===== src/rtl/program_loader.sv =====
// program_loader: loads instruction memory from a host byte stream, then releases the CPU.
// Frame format: SYNC_BYTE, word count N (1..MEM_DEPTH), then N 32-bit little-endian words.
// Ports:
//   clk, rst            rising-edge clock, asynchronous active-low reset
//   byte_data/valid     incoming stream byte; byte_ready is the registered accept signal
//   reload              synchronous abort/restart pulse, overrides every transition
//   imem_we/addr/wdata  instruction memory write port, one strobe per assembled word
//   cpu_run, done       image fully loaded, processor may execute
//   error               illegal word count received
module program_loader #(
  parameter int unsigned WORD_SIZE = 32,
  parameter int unsigned MEM_DEPTH = 32,
  parameter int unsigned ADDR_W    = $clog2(MEM_DEPTH),
  parameter logic [7:0]  SYNC_BYTE = 8'hA5
) (
  input  logic                 clk,
  input  logic                 rst,
  input  logic [7:0]           byte_data,
  input  logic                 byte_valid,
  output logic                 byte_ready,
  input  logic                 reload,
  output logic                 imem_we,
  output logic [ADDR_W-1:0]    imem_addr,
  output logic [WORD_SIZE-1:0] imem_wdata,
  output logic                 cpu_run,
  output logic                 done,
  output logic                 error
);

  localparam int unsigned BYTE_W     = 8;
  localparam int unsigned BYTE_IDX_W = 2;

  typedef enum logic [2:0] {
    ST_IDLE,
    ST_COUNT,
    ST_DATA,
    ST_WRITE,
    ST_DONE,
    ST_ERR
  } state_e;

  state_e                state_q, state_d;
  logic [BYTE_IDX_W-1:0] byte_idx_q, byte_idx_d;
  logic [ADDR_W-1:0]     word_idx_q, word_idx_d;
  logic [ADDR_W-1:0]     last_idx_q, last_idx_d;
  logic [WORD_SIZE-1:0]  word_q, word_d;
  logic [ADDR_W-1:0]     imem_addr_q, imem_addr_d;
  logic [WORD_SIZE-1:0]  imem_wdata_q, imem_wdata_d;
  logic                  imem_we_q, imem_we_d;
  logic                  byte_ready_q, byte_ready_d;
  logic                  done_q, done_d;
  logic                  cpu_run_q, cpu_run_d;
  logic                  error_q, error_d;
  logic                  accept_c;

  assign accept_c = byte_valid && byte_ready_q;

  // Next-state and registered-output decode
  always_comb begin
    state_d      = state_q;
    byte_idx_d   = byte_idx_q;
    word_idx_d   = word_idx_q;
    last_idx_d   = last_idx_q;
    word_d       = word_q;
    imem_addr_d  = imem_addr_q;
    imem_wdata_d = imem_wdata_q;

    if (reload) begin
      state_d    = ST_IDLE;
      byte_idx_d = '0;
      word_idx_d = '0;
    end else begin
      case (state_q)
        ST_IDLE: begin
          if (accept_c && (byte_data == SYNC_BYTE)) state_d = ST_COUNT;
        end
        ST_COUNT: begin
          if (accept_c) begin
            if ((byte_data == 8'd0) || (32'(byte_data) > MEM_DEPTH)) begin
              state_d = ST_ERR;
            end else begin
              // Store N-1 so the final-word test is a plain equality on the index
              last_idx_d = ADDR_W'(32'(byte_data) - 32'd1);
              word_idx_d = '0;
              byte_idx_d = '0;
              state_d    = ST_DATA;
            end
          end
        end
        ST_DATA: begin
          if (accept_c) begin
            // Shift right so the first byte of the word ends up in the low lane
            word_d     = {byte_data, word_q[WORD_SIZE-1:BYTE_W]};
            byte_idx_d = byte_idx_q + BYTE_IDX_W'(1);
            if (byte_idx_q == BYTE_IDX_W'(3)) begin
              imem_addr_d  = word_idx_q;
              imem_wdata_d = word_d;
              state_d      = ST_WRITE;
            end
          end
        end
        ST_WRITE: begin
          word_idx_d = word_idx_q + ADDR_W'(1);
          state_d    = (word_idx_q == last_idx_q) ? ST_DONE : ST_DATA;
        end
        default: state_d = state_q;
      endcase
    end

    imem_we_d    = (state_d == ST_WRITE);
    byte_ready_d = (state_d == ST_IDLE) || (state_d == ST_COUNT) || (state_d == ST_DATA);
    done_d       = (state_d == ST_DONE);
    cpu_run_d    = (state_d == ST_DONE);
    error_d      = (state_d == ST_ERR);
  end

  // State and output registers
  always_ff @(posedge clk or negedge rst) begin
    if (!rst) begin
      state_q      <= ST_IDLE;
      byte_idx_q   <= '0;
      word_idx_q   <= '0;
      last_idx_q   <= '0;
      word_q       <= '0;
      imem_addr_q  <= '0;
      imem_wdata_q <= '0;
      imem_we_q    <= 1'b0;
      byte_ready_q <= 1'b0;
      done_q       <= 1'b0;
      cpu_run_q    <= 1'b0;
      error_q      <= 1'b0;
    end else begin
      state_q      <= state_d;
      byte_idx_q   <= byte_idx_d;
      word_idx_q   <= word_idx_d;
      last_idx_q   <= last_idx_d;
      word_q       <= word_d;
      imem_addr_q  <= imem_addr_d;
      imem_wdata_q <= imem_wdata_d;
      imem_we_q    <= imem_we_d;
      byte_ready_q <= byte_ready_d;
      done_q       <= done_d;
      cpu_run_q    <= cpu_run_d;
      error_q      <= error_d;
    end
  end

  assign byte_ready = byte_ready_q;
  assign imem_we    = imem_we_q;
  assign imem_addr  = imem_addr_q;
  assign imem_wdata = imem_wdata_q;
  assign done       = done_q;
  assign cpu_run    = cpu_run_q;
  assign error      = error_q;

endmodule


===== config.mk =====
export PLATFORM = asap7
export DESIGN_NAME = program_loader
export DESIGN_NICKNAME = d
export VERILOG_FILES = /design/src/rtl/program_loader.sv
export SDC_FILE = /design/constraint.sdc
export NUM_CORES = 1
export LEC_CHECK = 0
export BUFFER_PORTS_ARGS = -buffer_cell BUFx2_ASAP7_75t_R
export CORE_MARGIN = 1.2
export CORE_UTILIZATION = 58
export CORNER = BC
export CTS_CLUSTER_DIAMETER = 10
export DETAILED_ROUTE_END_ITERATION = 8
export GPL_TIMING_DRIVEN = 0
export PLACE_DENSITY = 0.85
export SLEW_MARGIN = 0
export SYNTH_ARGS = -nofsm -noshare
export SYNTH_HDL_FRONTEND = slang
export SYNTH_SLANG_ARGS = --single-unit

===== constraint.sdc =====
# times in ps, capacitances in fF
create_clock -name clk -period 280 [get_ports clk]
set_input_delay 56 -clock clk [delete_from_list [all_inputs] [get_ports clk]]
set_output_delay 56 -clock clk [all_outputs]
set_load 1 [all_outputs]

==> out/qor.tcl <==
set qor(cts_hold_buffers) 0
set qor(tritoncts.num_buffers) 9
set qor(wirelength_microns) 1002
set qor(routedWlPerCell_microns) 1.676
set qor(gpl.final_weighted_congestion) 0.5442
set qor(routed_via_count) 3756
set qor(clock_tree.buffer_depth) 2
set qor(first_iter_violations) 121
set qor(crit_path_end_kind) {flip-flop}
set qor(grt_first_pass_wirelength_microns) 1659
set qor(number_of_pins_exceeding_their_max_slew_limit_in_the_final_report) 0
set qor(final_nets) 533
set qor(critical_path_class) {reg -> reg}
set qor(setup_slack_ps) 31.18
set qor(tightestPinTransition_ps) 261.4
set qor(grt.total_usage) 0.08380
set qor(route.detailed.vias_per_inst) 6.281
set qor(synthCells) 381
set qor(n_antenna_cell) 0
set qor(maxCapViolations) 0
set qor(ioPinCount) 54
set qor(timing.clock.skew_ps) 4.372
set qor(grt-ovfl-total) 0
set qor(synth-simple-area-share) 0.1910
set qor(drive_gt1_frac) 0.3289
set qor(cp_data_arrival_time_ps) 284
set qor(post_synth_xor_area_fraction) 0.02554
set qor(grt_max_degree) 81
set qor(p_leak_nw) 37.52
set qor(power_density_nw_per_um2) 8784
set qor(critical_path.startpoint_type) {flip-flop}
set qor(synth_top_flop_cell) {DFFASRHQNx1_ASAP7_75t_R}
set qor(status) {finished clean}
set qor(cts-htree-levels) 3
set qor(rows) 36
set qor(dp_slack_ps) 33.21
set qor(timing_hold_violations_final) 0
set qor(layout_min_cycle_time_ps) 248.8
set qor(ctsResizeCount) 0
set qor(synthArstFlopShare) 1.000
set qor(clkTransAtPathRegs_ps) 31
set qor(die_y_microns) 12.32
set qor(cts.root.buffer_cell) {BUFx2_ASAP7_75t_R}
set qor(synth-adder-area-share) 0
set qor(max_slew_margin) 0.1830
set qor(areaGrowthSynthToFinish_pct) 18.97
set qor(dp.final_hpwl_microns) 744.5
set qor(syn_area_sq_um) 57.10
set qor(final_antenna_net_count) 0
set qor(number_of_warning_messages_in_the_yosys_log) 1
set qor(largest_voltage_drop_on_the_vdd_net_v) 0.003332
set qor(setup_viol_count_final) 0
set qor(critPathMaxFanout) 10
set qor(dpl_cell_area_sq_um) 66.30
set qor(rsz0062_at_grt) {no}
set qor(detail_route.first_pass.iterations) 4
set qor(yosysSeqAreaShare) 0.5312
set qor(final_min_period_over_clock_period) 0.8886
set qor(start_util) 0.5977
set qor(timing.hold.worst.class) {in -> reg}
set qor(syn-mean-instance-area_sq_um) 0.1499
set qor(die_w_microns) 12.32
set qor(crit_required_ps) 315
set qor(cts_setup_buffers) 0
set qor(cts.sink_count) 80
set qor(hold_ws_ps) 21.71
set qor(post-route-cell-area_sq_um) 67.93
set qor(max_freq_ghz) 4.019
set qor(setup_tns_ps) 0
set qor(postSynthRegisterBits) 80
set qor(mostFrequentLayoutCells) {80 x DFFASRHQNx1_ASAP7_75t_R, 80 x TIEHIx1_ASAP7_75t_R, 72 x BUFx2_ASAP7_75t_R}
set qor(fp.dieArea_sq_um) 151.8
set qor(core_area_sq_um) 95.53
set qor(drc) 0
set qor(cts_tree) {done}
set qor(post-layout-total-power_mw) 0.5967
set qor(synth_comb_area_leader) {simple AND/OR/NAND/NOR gates}
set qor(synth_compound_gate_area_share) 0.1701
set qor(ys_types) 36
set qor(first_global_vias) 3504
set qor(port-buffer-count) 50
set qor(latest_clock_arrival_within_the_worst_skew_pair_ps) 48
[metrics by stage]
| step | util | std cells |
|---|---|---|
| after global routing | 0.7111 | 598 |
| after floorplan | - | 460 |
| after global placement | 0.6940 | 582 |
| after detailed placement | 0.6940 | 582 |
| final | 0.7111 | 598 |
| after CTS | 0.7111 | 598 |
[synth_stat cells (3+ instances only)]
library cell / number / area share
AND2x2_ASAP7_75t_R: 18 / 0.028
AND3x1_ASAP7_75t_R: 15 / 0.023
AND4x2_ASAP7_75t_R: 3 / 0.0061
AO21x1_ASAP7_75t_R: 24 / 0.037
AOI21x1_ASAP7_75t_R: 21 / 0.043
BUFx2_ASAP7_75t_R: 12 / 0.015
BUFx3_ASAP7_75t_R: 4 / 0.0061
BUFx6f_ASAP7_75t_R: 3 / 0.0077
DFFASRHQNx1_ASAP7_75t_R: 80 / 0.53
INVx1_ASAP7_75t_R: 53 / 0.041
NAND2x1_ASAP7_75t_R: 43 / 0.066
NOR2x1_ASAP7_75t_R: 15 / 0.023
OA211x2_ASAP7_75t_R: 3 / 0.0061
OA21x2_ASAP7_75t_R: 38 / 0.068
OAI21x1_ASAP7_75t_R: 3 / 0.0061
OR2x2_ASAP7_75t_R: 7 / 0.011
OR3x1_ASAP7_75t_R: 9 / 0.014
OR5x1_ASAP7_75t_R: 3 / 0.0061
XNOR2x2_ASAP7_75t_R: 3 / 0.0084
XOR2x2_ASAP7_75t_R: 5 / 0.014
[final cells by class]
class | count | area [sq um]
Buffer | 22 | 2.143
Clock buffer | 11 | 0.9623
Clock inverter | 5 | 0.6707
Fill cell | 503 | 27.60
Inverter | 56 | 2.508
Multi-Input combinational cell | 222 | 22.07
Sequential cell | 80 | 30.33
Tap cell | 72 | 2.100
Tie cell | 80 | 3.499
Timing Repair Buffer | 50 | 3.645
[path summary, 6_finish.rpt]
| check | startpoint | to | slack [ps] | cells after the start |
|---|---|---|---|---|
| worst max-delay path | state_q[0]$_DFF_PN0_ | imem_addr[1]$_DFFE_PN0P_ | 31 | 8 |
| worst min register to register | word_q[11]$_DFFE_PN0P_ | word_q[11]$_DFFE_PN0P_ | 41 | 1 |
| worst min-delay path | byte_data[0] | word_q[24]$_DFFE_PN0P_ | 22 | 2 |
| worst max register to register | state_q[0]$_DFF_PN0_ | imem_addr[1]$_DFFE_PN0P_ | 31 | 8 |
| max in group asynchronous | rst | word_idx_q[1]$_DFFE_PN0P_ | 171 | 1 |
| min in group asynchronous | rst | imem_wdata[8]$_DFFE_PN0P_ | 55 | 1 |
[registers in the layout, indices dropped and copies added, names as in the netlist]
register / flops
imem_wdata: 32
word_q: 24
imem_addr: 5
last_idx_q: 5
word_idx_q: 5
state_q: 3
byte_idx_q: 2
byte_ready: 1
cpu_run: 1
error: 1
imem_we: 1
[cell families after synthesis]
kind of cell           count (synthesis)
XOR/XNOR                               9
AND/OR/NAND/NOR                      120
buffers and inverters                 78
flip-flops                            80
other                                  1
AO/OA/AOI/OAI                         93
[routing by layer]
layer | vias to the layer above | routed length [microns] | GRT usage
M7 | - | 0 | 0
M2 | 2056 | 344 | 0.1856
M4 | 36 | 111 | 0.02819
M5 | 0 | 31 | 0.02255
M6 | 0 | 0 | 0
M1 | 1414 | - | -
M3 | 250 | 514 | 0.1751
[worst max-delay path, cell delays in order (launching register included)]
cell and delay, ps:
DFFASRHQNx1_ASAP7_75t_R 64, INVx2_ASAP7_75t_R 17, OR5x1_ASAP7_75t_R 47, NOR2x2_ASAP7_75t_R 18, NAND2x2_ASAP7_75t_R 17, INVx3_ASAP7_75t_R 13
BUFx6f_ASAP7_75t_R 20, BUFx12f_ASAP7_75t_R 16, OA21x2_ASAP7_75t_R 16
[power by group]
part | switching (mW) | leakage [nW] | internal (mW)
logic | 0.0339 | 27.7 | 0.0181
clock network | 0.161 | 1.02 | 0.0857
registers | 0.00729 | 8.85 | 0.290
No activity file was read; power rests on OpenSTA's default activity.
